File: config.mk
export PLATFORM = ihp-sg13g2
export DESIGN_NAME = adc_osr_sequencer
export DESIGN_NICKNAME = d
export VERILOG_FILES = /design/src/rtl/adc_osr_sequencer.sv
export SDC_FILE = /design/constraint.sdc
export NUM_CORES = 1
export LEC_CHECK = 0
export ABC_AREA = 1
export BUFFER_PORTS_ARGS = -buffer_cell sg13g2_buf_4
export CORE_AREA = 25 25 177 180
export CTS_BUF_LIST = sg13g2_buf_8
export CTS_CLUSTER_SIZE = 6
export DETAILED_ROUTE_END_ITERATION = 8
export DIE_AREA = 0 0 202 205
export MAX_ROUTING_LAYER = Metal4
export PLACE_DENSITY_LB_ADDON = 0.05
export SYNTH_ARGS = -nofsm -noshare
export SYNTH_HDL_FRONTEND = slang
export SYNTH_SLANG_ARGS = --single-unit
File: constraint.sdc
create_clock -name clk -period 3.09 [get_ports clk]
set_input_delay 0.1545 -clock clk [delete_from_list [all_inputs] [get_ports clk]]
set_output_delay 0.1545 -clock clk [all_outputs]
set_load 0.01 [all_outputs]
File: src/rtl/adc_osr_sequencer.sv
`default_nettype none
// ============================================================================
// Module   : adc_osr_sequencer
// Purpose  : Triggers SAR conversions, accumulates 2^osr_sel samples per
//            frame, scales the sum to a 16-bit full-scale result and pulses
//            per-sample / per-frame completion strobes. A watchdog aborts a
//            frame when the SAR core never answers.
// Revision : 1.0 - initial release
// ============================================================================
module adc_osr_sequencer #(
  parameter int SAR_W   = 12,
  parameter int RES_W   = 16,
  parameter int TIMEOUT = 255
) (
  input  logic             clk,
  input  logic             rst,
  input  logic             enable,
  input  logic             cont_mode,
  input  logic             start,
  input  logic [2:0]       osr_sel,
  output logic             sar_start,
  input  logic             sar_done,
  input  logic [SAR_W-1:0] sar_data,
  output logic [RES_W-1:0] adc_res,
  output logic             adc_conv_finished,
  output logic             adc_conv_finished_osr,
  output logic             busy,
  output logic             timeout_err
);

  // 128 samples of SAR_W bits need 7 extra bits of headroom
  localparam int ACC_W = SAR_W + 7;
  localparam int TMR_W = $clog2(TIMEOUT + 1);

  localparam logic [1:0] S_IDLE  = 2'd0;
  localparam logic [1:0] S_START = 2'd1;
  localparam logic [1:0] S_WAIT  = 2'd2;
  localparam logic [1:0] S_DONE  = 2'd3;

  logic [1:0]       state;
  logic [1:0]       next_state;
  logic [ACC_W-1:0] acc;
  logic [7:0]       cnt;
  logic [TMR_W-1:0] timer;
  logic [2:0]       osr_r;
  logic [RES_W-1:0] scaled;
  logic             frame_req;
  logic             last_sample;
  logic             timer_exp;

  assign frame_req   = start | cont_mode;
  assign last_sample = (cnt == ((8'd1 << osr_r) - 8'd1));
  assign timer_exp   = (timer == TMR_W'(TIMEOUT - 1));

  // Normalise the sum to full scale: shift left for small frames, right
  // (truncating) for frames larger than 16 samples
  always_comb begin
    if (osr_r <= 3'd4) begin
      scaled = RES_W'(acc << (3'd4 - osr_r));
    end else begin
      scaled = RES_W'(acc >> (osr_r - 3'd4));
    end
  end

  // State register
  always_ff @(posedge clk) begin
    if (rst) begin
      state <= S_IDLE;
    end else begin
      state <= next_state;
    end
  end

  // Next-state logic; dropping enable abandons the frame from any state
  always_comb begin
    next_state = state;
    if (!enable) begin
      next_state = S_IDLE;
    end else begin
      case (state)
        S_IDLE:  if (frame_req) next_state = S_START;
        S_START: next_state = S_WAIT;
        S_WAIT: begin
          if (sar_done) begin
            next_state = last_sample ? S_DONE : S_START;
          end else if (timer_exp) begin
            next_state = S_IDLE;
          end
        end
        S_DONE:  next_state = S_IDLE;
        default: next_state = S_IDLE;
      endcase
    end
  end

  // State-decoded outputs
  always_comb begin
    sar_start = (state == S_START);
    busy      = (state != S_IDLE);
  end

  // Datapath: accumulator, sample counter, watchdog timer and result strobes
  always_ff @(posedge clk) begin
    if (rst) begin
      acc                   <= '0;
      cnt                   <= '0;
      timer                 <= '0;
      osr_r                 <= '0;
      adc_res               <= '0;
      adc_conv_finished     <= 1'b0;
      adc_conv_finished_osr <= 1'b0;
      timeout_err           <= 1'b0;
    end else begin
      adc_conv_finished     <= 1'b0;
      adc_conv_finished_osr <= 1'b0;
      if (enable) begin
        case (state)
          S_IDLE: begin
            if (frame_req) begin
              osr_r <= osr_sel;
              acc   <= '0;
              cnt   <= '0;
            end
          end
          S_START: begin
            timer <= '0;
          end
          S_WAIT: begin
            if (sar_done) begin
              acc               <= acc + {{(ACC_W-SAR_W){1'b0}}, sar_data};
              cnt               <= cnt + 8'd1;
              adc_conv_finished <= 1'b1;
            end else if (timer_exp) begin
              timeout_err <= 1'b1;
            end else begin
              timer <= timer + 1'b1;
            end
          end
          S_DONE: begin
            adc_res               <= scaled;
            adc_conv_finished_osr <= 1'b1;
          end
          default: ;
        endcase
      end
    end
  end

endmodule
`default_nettype wire

# Word-level counts from Yosys, hierarchy flattened
# Cells that the tools add are included.
[totals]
reg_bits = 59
inputBits = 21
output_inout_bits = 21
[op_classes]
n_addsub = 6
n_lt_le_gt_ge = 1
eq_ne = 10
n_shift = 3
muxes = 17
bitwise = 4
n_reduce_logical = 12
[ops]
columns = ["cell", "count"]
rows = [
  ["two-way mux 19 bit", 2],
  ["case mux 19 bit (2 select lines)", 1],
  ["two-way mux 8 bit", 4],
  ["case mux 8 bit (2 select lines)", 2],
  ["adder 19 x 12 -> 19 bit", 1],
  ["left shift 19 x 3 -> 16 bit", 1],
  ["right shift 19 x 3 -> 16 bit", 1],
  ["adder 8 x 1 -> 8 bit (second input constant)", 2],
  ["two-way mux 16 bit", 1],
  ["AND reduction 4 bit", 3],
  ["== test 8 bit", 1],
  ["== test 8 bit (second input constant)", 1],
  ["two-way mux 2 bit", 4],
  ["inequality test 2 bit (second input constant)", 4],
  ["case mux 2 bit (4 select lines)", 1],
  ["left shift 1 x 3 -> 8 bit (first input constant)", 1],
  ["subtractor 8 x 1 -> 8 bit (second input constant)", 1],
  ["nonzero test 2 bit", 3],
  ["== test 2 bit (second input constant)", 2],
  ["AND reduction 2 bit", 2],
  ["<= comparator 3 bit (second input constant)", 1],
  ["inequality test 3 bit (second input constant)", 1],
  ["inverter 1 bit", 3],
  ["AND reduction 3 bit", 1],
  ["8 further kinds", 9],
]

# Logic depth before layout (Yosys ltp)
# Gate-level depths: netlist of run 1.
[logic_depth]
depth_word = 6
mapped_depth = 18
ltp_nobuf = 18

# Worst setup path after synthesis of run 1
# OpenSTA, ideal clock, no wires.
[synth_timing]
kind = "register to register"
start = "register acc[0]"
end = "register acc[18]"
setup_ns = 0.120
arrival_time_ns = 1.431
setup_slack_ns = 1.539
path_stages_with_launch = 18
period_less_slack_ns = 1.551
cell_sequence = "dfrbpq_1 -> nand2_2 -> o21ai_1 -> nand2_2 -> nand3_1 -> nand3_1 -> nand2_2 -> nand2_2 -> nand2_2 -> nand2_2 -> nand2_2 -> nand3_1 -> nand2_2 -> nand3_1 -> nor2_2 -> nand3_1 -> nor2b_1 -> nor2_2"
[synth_between]
elab_chain_cells = 3
[synth_lines]
columns = ["element", "line", "source"]
rows = [
  ["start, declared", "42", "logic [ACC_W-1:0] acc;"],
  ["start signal, assigned", "130", "acc <= acc + {{(ACC_W-SAR_W){1'b0}}, sar_data};"],
  ["adder 19 x 12 -> 19 bit", "130", ""],
  ["two-way mux 19 bit", "129", "if (sar_done) begin"],
  ["case mux 19 bit (2 select lines)", "117", "case (state)"],
]
# No other way between the ends. The select of a mux whose other input is x is not followed.
# A chain may end at the register's enable or synchronous reset.

# Final worst setup path of run 1
# Ends and elaborated chain as after synthesis.

==> results of run 1 <==
stage by stage:
| stage | hold slack [ns] | instances | power, W | setup WS, ns |
|---|---|---|---|---|
| 6_report | 0.119 | 712 | 0.00187 | 1.34 |
| 5_1_grt | 0.107 | 712 | 0.00194 | 1.07 |
| 4_1_cts | 0.106 | 712 | 0.00189 | 1.32 |
| 3_5_place_dp | 0.283 | 690 | 0.00123 | 1.33 |
| 3_3_place_gp | 0.283 | 690 | 0.00123 | 1.35 |
| 2_1_floorplan | 0.252 | 640 | 0.00117 | 1.54 |
layout make-up:
| class | count | area, um^2 | area share [%] |
|---|---|---|---|
| Inverter | 68 | 370 | 4.24 |
| Timing Repair Buffer | 71 | 813 | 9.31 |
| Tie cell | 59 | 428 | 4.90 |
| Sequential cell | 59 | 2890 | 33.1 |
| Multi-Input combinational cell | 433 | 3800 | 43.5 |
| Clock buffer | 17 | 401 | 4.59 |
| Clock inverter | 5 | 27.2 | 0.312 |
layout by cell type, fill, tap and decap left out:
cell and instances:
nor2_2 5, nor3_2 2, tiehi 59, and2_1 6, nand4_1 4, nor4_1 4, nor3_1 13, buf_1 30
buf_8 17, a21o_1 2, nand2b_1 11, dfrbpq_1 59, o21ai_1 44, buf_4 41, nor2_1 71, mux2_1 1
a21oi_1 63, a221oi_1 2, nand3_1 32, or2_1 5, nand2_1 106, nand3b_1 10, inv_1 73, nand2_2 12
xnor2_1 3, nor2b_1 10, a22oi_1 25, nand2b_2 1, xor2_1 1
routing by layer:
layer	GRT usage, %	up-vias	wire (um)
Metal1	-	2176	-
Metal2	12.3	1770	8010
Metal3	9.76	34	8020
Metal4	0	0	194
Metal5	-	-	0
report_power, final:
part / total, W / switching (W) / internal, W
Combinational: 0.000169 / 0.000112 / 0.0000564
Clock: 0.000648 / 0.000243 / 0.000404
Sequential: 0.00105 / 0.00000555 / 0.00104
Total: 0.00187 / 0.000361 / 0.00150
state kept, by name, summed over array words and instances, names as in the netlist:
| signal | flops |
|---|---|
| acc | 19 |
| timeout_err | 1 |
| adc_conv_finished_osr | 1 |
| timer | 8 |
| cnt | 8 |
| osr_r | 3 |
| adc_res | 16 |
| adc_conv_finished | 1 |
| state | 2 |
path summary, 6_finish.rpt:
path / from / end / slack [ns] / cells past startpoint
worst min register to register: timer[6] / timer[6] / 0.29 / 2
worst max register to register: acc[0] / acc[18] / 1.34 / 17
worst max-delay path: acc[0] / acc[18] / 1.34 / 17
worst min-delay path: rst / adc_res[14] / 0.12 / 2
cells by family (layout without fill, tap and decap cells):
kind of cell	Yosys count	count (layout)	synth area share (%)
mux	1	1	0.251
buf+inv	89	161	7.28
simple gates	292	292	33.6
compound gates	136	136	17.9
flops	59	59	40.0
xor+xnor	4	4	0.804
other cells	1	59	0.100
==> results by group, run 1 <==
Setup path
  • Worst path bufs/invs: 0
  • Crit path required time: 3.20 ns
  • Crit Path Class: flop to flop
  • Critical Path AT: 1.87 ns
  • Crit-path slowest cell: dfrbpq_1
  • Max incr delay on CP: 0.24 ns
  • Critical Path Fanout Max: 6
  • Critical path launch point type: flop
  • Crit-path cells: nand2_2, o21ai_1, nand2_2, nand3_1, nand3_1, nand2_2, nand2_2, nand2_2, nand2_2, nand2_2, nand3_1, nand2_2, nand3_1, nor2_2, nand3_1, nor2b_1, nor2_2
  • CP top delay family: simple AND/OR/NAND/NOR gates
  • CP Capture Type: flop
  • Crit path top cell by count: nand2_2

Finish
  • Antenna Diode Count: 0
  • Final design utilization: 38.2%
  • P&R area growth vs syn: 20.8%
  • Layout cell share with drive strength beyond 1: 11.0%
  • FILL cells: 1,579
  • Final Cell Area: 8730 um^2
  • Number of nets in the layout: 730

CTS
  • Setup bufs post-CTS: 0
  • Root Driver: buf_8
  • Htree depth: 4
  • CTS tree: built
  • Clock-pin transition on the worst setup and hold timing paths: 0.03 ns
  • Clock Tree Buf Depth: 2
  • CTS Buf Count: 17
  • Clock sinks: 59
  • Clock latency on the worst-skew pair: 0.23 ns
  • Post-CTS resize count: 0
  • Post-CTS Hold Fix Bufs: 0

Route
  • Final ANT Viol Nets: 0
  • Routed WL per cell: 22.8 um
  • Via count: 3,980
  • DR iter-0 viols: 172
  • DRC: 0
  • Final wirelength: 16,200 um
  • DRT Pass-1 Iters: 4
  • Via/cell ratio: 5.59

Global route
  • Initial antenna violation count: 0
  • GRT Util Overall: 7.56%
  • Overflow after GRT: 0
  • Largest net degree at the start of global routing: 17
  • Number of global-route vias before repair: 4,127
  • First-pass GRT wire length: 25,600 um

STA
  • Tightest Pin Transition: 0.490 ns
  • Maximum clock rate: 570 MHz
  • Unrepaired setup endpoints after global routing: no
  • Period utilisation layout: 56.7%
  • Final hold viol count: 0
  • Max-fanout violation count: 1
  • Setup TNS: 0 ns
  • Relative slew slack: 80.5%
  • Final min period: 1.75 ns
  • Final Max Tran Viols: 0
  • Clk_skew: 0.00432 ns
  • Setup violators final: 0

Placed design
  • Port bufs: 41
  • DP HPWL: 13,100 um
  • Placed Area: 8300 um^2
  • Routability cong.: 0.567

Yosys
  • Top cells by count, synth: nand2_1 (106), nor2_1 (71), inv_1 (68)
  • Register bit total from synthesis: 59
  • Ys flop type: dfrbpq_1
  • Share of the synthesized area in the top cell type: 40.0%
  • Yosys top cell by area: dfrbpq_1
  • YS warnings: 1
  • Synth top area cells: dfrbpq_1 (40%), nand2_1 (11%), a21oi_1 (7.9%)
  • Synth cell types: 28
  • Syn Std Cell Area: 7230 um^2
  • Synthesized area per cell: 12.4 um^2
  • Syn Inst Count: 582
  • Most instantiated library cell after synthesis: nand2_1
  • Register area share after synthesis: 40.0%

Pwr
  • Peak VDD IR: 6.28 mV
  • Leak pwr: 900 nW
  • Pwr dens: 214 nW/um^2

Hold path
  • Worst Hold Class: input port to flop

Floorplan
  • Row cnt: 40
  • Core area: 22,900 um^2
  • Tapcell count: 0
  • Die Width: 202 um
  • Die Ht: 205 um
  • Initial Util: 31.6%
  • IO Count: 42
  • Die ar.: 41,400 um^2

Outcome
  • Outcome: complete, but fails checks
  • Failing checks: fanout limit

Job
  • Max capacitance violation total: 0
Note: power is estimated with default switching activity, not from simulation.
==> inputs of run 2 (changes only) <==
ABC_AREA = 0   (was 1)
CORE_AREA = 25 25 179 182   (was 25 25 177 180)
DIE_AREA = 0 0 204 207   (was 0 0 202 205)
clock period = 1.7 ns   (was 3.09 ns; I/O delays follow)
==> results by group, run 2 <==
Route
  • Routed WL per cell: 25.3 um (was 22.8 um)
  • Final wirelength: 16,400 um (was 16,200 um)
  • Final ANT Viol Nets: 0 (unchanged)
  • Via/cell ratio: 5.94 (was 5.59)
  • Via count: 3,860 (was 3,980)
  • DRT Pass-1 Iters: 4 (unchanged)
  • DR iter-0 viols: 212 (was 172)
  • DRC: 0 (unchanged)

Floorplan
  • IO Count: 42 (unchanged)
  • Row cnt: 41 (was 40)
  • Initial Util: 31.2% (was 31.6%)
  • Core area: 23,700 um^2 (was 22,900 um^2)
  • Tapcell count: 0 (unchanged)
  • Die ar.: 42,200 um^2 (was 41,400 um^2)
  • Die Width: 204 um (was 202 um)
  • Die Ht: 207 um (was 205 um)

Setup path
  • Crit path required time: 1.81 ns (was 3.20 ns)
  • Critical Path Fanout Max: 5 (was 6)
  • Crit Path Class: flop to flop (unchanged)
  • CP Capture Type: flop (unchanged)
  • Critical path launch point type: flop (unchanged)
  • Critical Path AT: 1.68 ns (was 1.87 ns)

Yosys
  • Largest family of logic cells by synthesized area: simple AND/OR/NAND/NOR gates (unchanged)
  • Compound-cell area share of the yosys netlist: 18.3% (was 17.9%)
  • Most instantiated library cell after synthesis: dfrbpq_1 (was nand2_1)
  • Share of the synthesized area in the top cell type: 39.0% (was 40.0%)
  • Ys flop type: dfrbpq_1 (unchanged)
  • Mux contribution to synthesized area: 4.70% (was 0.251%)
  • Synth top area cells: dfrbpq_1 (39%), a21oi_1 (6.0%), nor2_1 (5.7%) (was dfrbpq_1 (40%), nand2_1 (11%), a21oi_1 (7.9%))
  • Xor/xnor share of the synthesized area: 4.70% (was 0.804%)
  • Syn Inst Count: 531 (was 582)
  • Synthesized area per cell: 14.0 um^2 (was 12.4 um^2)
  • YS warnings: 1 (unchanged)
  • Top cells by count, synth: dfrbpq_1 (59), nor2_1 (58), nand2_1 (50) (was nand2_1 (106), nor2_1 (71), inv_1 (68))
  • Syn Std Cell Area: 7420 um^2 (was 7230 um^2)
  • Register area share after synthesis: 39.0% (was 40.0%)
  • Synth cell types: 35 (was 28)
  • Register bit total from synthesis: 59 (unchanged)
  • Simple-gate share of the synthesized area: 24.9% (was 33.6%)
  • Yosys top cell by area: dfrbpq_1 (unchanged)

STA
  • Tightest Pin Transition: 0.324 ns (was 0.490 ns)
  • Post-route setup slack: 0.131 ns (was 1.34 ns)
  • Setup violators final: 0 (unchanged)
  • Unrepaired setup endpoints after global routing: no (unchanged)
  • Period utilisation layout: 92.3% (was 56.7%)
  • Final Max Tran Viols: 0 (unchanged)
  • Max-fanout violation count: 1 (unchanged)
  • Maximum clock rate: 637 MHz (was 570 MHz)
  • Relative slew slack: 87.1% (was 80.5%)
  • Setup TNS: 0 ns (unchanged)
  • Final Hold Slack: 0.0206 ns (was 0.119 ns)
  • Clk_skew: 0.00436 ns (was 0.00432 ns)
  • Final min period: 1.57 ns (was 1.75 ns)
  • Final hold viol count: 0 (unchanged)

Finish
  • Largest register by flop count: acc (unchanged)
  • Commonest non-fill, non-tap cells in the layout: tiehi (59), nor2_1 (58), dfrbpq_1 (58) (was nand2_1 (106), inv_1 (73), nor2_1 (71))
  • Final Cell Area: 8800 um^2 (was 8730 um^2)
  • P&R area growth vs syn: 18.6% (was 20.8%)
  • Leading cell type in the layout, fill and taps excluded: tiehi (was nand2_1)
  • Number of flip-flops under the largest register name: 19 (unchanged)
  • Number of nets in the layout: 668 (was 730)
  • Antenna Diode Count: 0 (unchanged)
  • Fin cells: 650 (was 712)
  • Layout cell share with drive strength beyond 1: 11.4% (was 11.0%)
  • Largest registers: acc (19), adc_res (16) (unchanged)

Placed design
  • Place WS: 0.0753 ns (was 1.33 ns)
  • Port bufs: 41 (unchanged)
  • DP HPWL: 12,900 um (was 13,100 um)
  • Dpl cells: 621 (was 690)
  • Placed Area: 8290 um^2 (was 8300 um^2)
  • Routability cong.: 0.604 (was 0.567)

Global route
  • Metal2 usage: 13.1% (was 12.3%)
  • Largest net degree at the start of global routing: 17 (unchanged)
  • Initial antenna violation count: 0 (unchanged)
  • Overflow after GRT: 0 (unchanged)
  • GRT Metal4 Usage: 0% (unchanged)
  • Global Route Metal3 Usage: 8.87% (was 9.76%)
  • First-pass GRT wire length: 25,600 um (about the same)
  • GRT Max-Usage Layer: Metal2 (unchanged)
  • Number of global-route vias before repair: 3,956 (was 4,127)
  • GRT Util Overall: 7.45% (was 7.56%)

CTS
  • Clock-pin transition on the worst setup and hold timing paths: 0.03 ns (about the same)
  • CTS Buf Count: 17 (unchanged)
  • Clock Tree Buf Depth: 2 (unchanged)
  • CTS tree: built (unchanged)
  • Clock sinks: 59 (unchanged)
  • Clock latency on the worst-skew pair: 0.23 ns (about the same)
  • Htree depth: 4 (unchanged)
  • Root Driver: buf_8 (unchanged)

Pwr
  • Peak VDD IR: 9.13 mV (was 6.28 mV)
  • Pwr dens: 378 nW/um^2 (was 214 nW/um^2)
  • Leak pwr: 963 nW (was 900 nW)

Outcome
  • Failing checks: fanout limit (unchanged)
  • Outcome: complete, but fails checks (unchanged)

Hold path
  • Worst Hold Class: input port to flop (unchanged)

Job
  • Max capacitance violation total: 0 (unchanged)
==> run 2: cell count changes after synthesis, moves of 8 or more <==
cell	delta
xor2_1	+10
nor2_1	-13
buf_2	+8
nand2_2	-11
nand2_1	-56
nand3_1	-14
buf_1	+24
mux2_1	+14
inv_1	-48
xnor2_1	+10
a21oi_1	-14
==> run 2: path summary, 6_finish.rpt <==
check                   start           to  slack, ns  cells after the start
setup / recovery       acc[1]      acc[18]       0.13                     11
hold / removal            rst     osr_r[1]       0.02                      2
setup reg to reg       acc[1]      acc[18]       0.13                     11
hold reg to reg   timeout_err  timeout_err       0.29                      2
==> run 2: critical path, cell delays in order, from the launching register on <==
cell and delay, ns:
dfrbpq_1 0.21, a22oi_1 0.11, nor2_2 0.09, a221oi_1 0.09, buf_2 0.11, a221oi_1 0.14, buf_2 0.12, o21ai_1 0.11
a21oi_2 0.14, nand4_1 0.15, xor2_1 0.13, nor2_2 0.05
==> run 2: cell families (layout without fill, tap and decap cells) <==
family / count (synthesis) / in the layout
muxes: 17 / 17
and+or+nand+nor: 215 / 215
other: 1 / 59
DFF: 59 / 59
AOI/OAI and AO/OA: 137 / 137
buffers and inverters: 78 / 139
xor gates and xnor gates: 24 / 24
==> run 2: timing repair <==
item | CTS | global route
endpoints found under the hold margin | 0 | 2
hold buffers | 0 | 2
setup endpoints to repair | 0 | 8
setup buffers | 0 | 5
gates resized for setup | 0 | 3
==> run 2: report_power, final <==
| group | internal, W | switching, W |
|---|---|---|
| Clock | 0.000735 | 0.000445 |
| Combinational | 0.0000990 | 0.000145 |
| Sequential | 0.00189 | 0.00000909 |
| Total | 0.00273 | 0.000599 |
==> run 2: layout make-up <==
type                    count  area (um^2)
fillers                  1587        14900
multi-input cells         393         3910
flip-flops and latches     59         2890
repair buffers             97         1030
tie cells                  59          428
clock buffers              17          401
inverters                  20          109
clock inverters             5         27.2
==> run 2: metal layers <==
| layer | vias to the layer above | wire, um |
|---|---|---|
| Metal5 | - | 0 |
| Metal4 | 0 | 281 |
| Metal1 | 2043 | - |
| Metal2 | 1760 | 8630 |
| Metal3 | 57 | 7520 |
==> run 2: metrics by stage <==
stage	utilization (%)	power (W)
6_report	37.1	0.00333
4_1_cts	36.7	0.00336
3_3_place_gp	34.9	0.00216
3_5_place_dp	34.9	0.00216
2_1_floorplan	-	0.00208
5_1_grt	37.1	0.00346
==> inputs of run 3 (changes only) <==
CELL_PAD_IN_SITES_DETAIL_PLACEMENT = 1   (was default)
CELL_PAD_IN_SITES_GLOBAL_PLACEMENT = 2   (was default)
==> results by group, run 3 (same netlist as run 2, synthesis figures left out) <==
Pwr
  • Cell-internal power: 0.00273 W (about the same)
  • Gate power share: 7.6% (was 7.3%)
  • Sw frac: 17.9% (was 18.0%)
  • Share of power burned in registers: 57.2% (about the same)
  • Peak VDD IR: 7.05 mV (was 9.13 mV)
  • Pwr dens: 375 nW/um^2 (was 378 nW/um^2)
  • Sw power: 0.000596 W (was 0.000599 W)
  • Clock power share: 35.3% (was 35.5%)
  • Leak pwr: 910 nW (was 963 nW)
  • Tot Pwr: 0.00333 W (about the same)

STA
  • Max-fanout violation count: 1 (unchanged)
  • Setup violators final: 0 (unchanged)
  • Maximum clock rate: 644 MHz (was 637 MHz)
  • Final Max Tran Viols: 0 (unchanged)
  • Relative slew slack: 83.8% (was 87.1%)
  • Period utilisation layout: 91.4% (was 92.3%)
  • Final min period: 1.55 ns (was 1.57 ns)
  • Tightest Pin Transition: 0.407 ns (was 0.324 ns)
  • Clk_skew: 0.00867 ns (was 0.00436 ns)
  • Final hold viol count: 0 (unchanged)
  • Post-route setup slack: 0.146 ns (was 0.131 ns)
  • Setup TNS: 0 ns (unchanged)

Finish
  • Antenna Diode Count: 0 (unchanged)
  • Commonest non-fill, non-tap cells in the layout: tiehi (59), nor2_1 (58), dfrbpq_1 (58) (unchanged)
  • Largest registers: acc (19), adc_res (16) (unchanged)
  • Fin cells: 655 (was 650)
  • Number of nets in the layout: 673 (was 668)
  • Largest register by flop count: acc (unchanged)
  • FILL cells: 1,748 (was 1,587)
  • FF/Latch Area: 2890 um^2 (unchanged)
  • P&R area growth vs syn: 19.5% (was 18.6%)
  • Multi-input gate area: 3920 um^2 (was 3910 um^2)
  • Leading cell type in the layout, fill and taps excluded: tiehi (unchanged)
  • Final Cell Area: 8860 um^2 (was 8800 um^2)
  • Layout cell share with drive strength beyond 1: 11.5% (was 11.4%)
  • Number of flip-flops under the largest register name: 19 (unchanged)

Route
  • DRC: 0 (unchanged)
  • Final wirelength: 17,300 um (was 16,400 um)
  • DRT Pass-1 Iters: 4 (unchanged)
  • Final ANT Viol Nets: 0 (unchanged)
  • DR iter-0 viols: 159 (was 212)
  • Metal4 WL post-DR: 164 um (was 281 um)
  • DRT Metal2 WL: 9380 um (was 8630 um)
  • Via/cell ratio: 5.91 (was 5.94)
  • Routed WL per cell: 26.3 um (was 25.3 um)
  • Via count: 3,874 (was 3,860)
  • Highest metal used: Metal4 (unchanged)
  • Metal3 Routed Length: 7710 um (was 7520 um)

Placed design
  • Routability cong.: 0.621 (was 0.604)
  • Placed Area: 8290 um^2 (about the same)
  • DP HPWL: 13,700 um (was 12,900 um)
  • Port bufs: 41 (unchanged)
  • Place WS: -0.0112 ns (was 0.0753 ns)
  • Dpl cells: 621 (unchanged)

Floorplan
  • Die ar.: 42,200 um^2 (unchanged)
  • Core area: 23,700 um^2 (unchanged)
  • Die Width: 204 um (unchanged)
  • Row cnt: 41 (unchanged)
  • Tapcell count: 0 (unchanged)
  • Initial Util: 31.2% (unchanged)
  • IO Count: 42 (unchanged)
  • Die Ht: 207 um (unchanged)

CTS
  • CTS tree: built (unchanged)
  • Clock sinks: 59 (unchanged)
  • Clock-pin transition on the worst setup and hold timing paths: 0.03 ns (about the same)
  • Clock latency on the worst-skew pair: 0.23 ns (about the same)
  • CTS Buf Count: 17 (unchanged)
  • Root Driver: buf_8 (unchanged)
  • Clock Tree Buf Depth: 2 (unchanged)
  • Htree depth: 4 (unchanged)

Global route
  • Number of global-route vias before repair: 4,133 (was 3,956)
  • Initial antenna violation count: 0 (unchanged)
  • GRT Util Overall: 7.92% (was 7.45%)
  • Overflow after GRT: 0 (unchanged)
  • Largest net degree at the start of global routing: 17 (unchanged)
  • First-pass GRT wire length: 27,400 um (was 25,600 um)

Setup path
  • Crit Path Class: flop to flop (unchanged)
  • Critical Path Fanout Max: 5 (unchanged)
  • CP Capture Type: flop (unchanged)
  • FF-to-FF Start: acc[2] (was acc[1])
  • Critical Path AT: 1.67 ns (was 1.68 ns)
  • CP startpoint: acc[2] (was acc[1])
  • Critical path launch point type: flop (unchanged)
  • Crit path required time: 1.81 ns (about the same)

Hold path
  • Worst Hold Class: input port to flop (unchanged)
  • Min-delay src: sar_done (was rst)

Outcome
  • Outcome: complete, but fails checks (unchanged)
  • Failing checks: fanout limit (unchanged)

Job
  • Max capacitance violation total: 0 (unchanged)
run 3: changes by cell type in the layout (fill, tap and decap cells not counted), sizes merged:
cell         delta
buf             +3
dlygate4sd3     +2
run 3: timing repair:
action,4_1_cts,5_1_grt
pin swaps,1,4
endpoints found under the hold margin,6,0
setup buffers,2,6
gates resized for setup,0,3
hold buffers,4,0
endpoints found under the setup margin,5,8
run 3: layout make-up:
type / instances / share of cell area, %
Multi-Input combinational cell: 393 / 44.2
Timing Repair Buffer: 102 / 12.2
Sequential cell: 59 / 32.6
Clock inverter: 5 / 0.307
Inverter: 20 / 1.23
Tie cell: 59 / 4.83
Clock buffer: 17 / 4.53
run 3: power by group through the flow:
stage          registers (W)  clock network [W]  logic (W)
2_1_floorplan        0.00191                  0   0.000166
3_3_place_gp         0.00192                  0   0.000243
3_5_place_dp         0.00192                  0   0.000246
4_1_cts              0.00190            0.00121   0.000253
5_1_grt              0.00190            0.00128   0.000283
6_report             0.00190            0.00117   0.000252
run 3: final timing paths:
check | slack, ns | end | cells after the start
min | 0.09 | adc_conv_finished | 3
max | 0.15 | acc[18] | 11
max reg2reg | 0.15 | acc[18] | 11
min reg2reg | 0.29 | adc_res[14] | 2
run 3: metrics by stage:
stage                     hold WS (ns)  utilization (%)
final                           0.0949             37.3
after global routing            0.0876             37.3
after CTS                       0.0845             37.1
after detailed placement         0.245             34.9
after global placement           0.247             34.9
after floorplan                  0.177                -
run 3: per-layer routing:
| layer | up-vias | GRT usage (%) |
|---|---|---|
| Metal5 | - | - |
| Metal2 | 1772 | 14.2 |
| Metal3 | 39 | 9.16 |
| Metal1 | 2063 | - |
| Metal4 | 0 | 0 |
run 3: critical path, cell delays in order (launching register included):
cell and delay, ns:
dfrbpq_1 0.21, nor2_1 0.09, nor2b_1 0.11, a221oi_1 0.09
buf_2 0.12, a221oi_1 0.14, buf_2 0.12, o21ai_1 0.09
a21oi_2 0.13, nand4_1 0.15, xor2_1 0.14, nor2_2 0.05
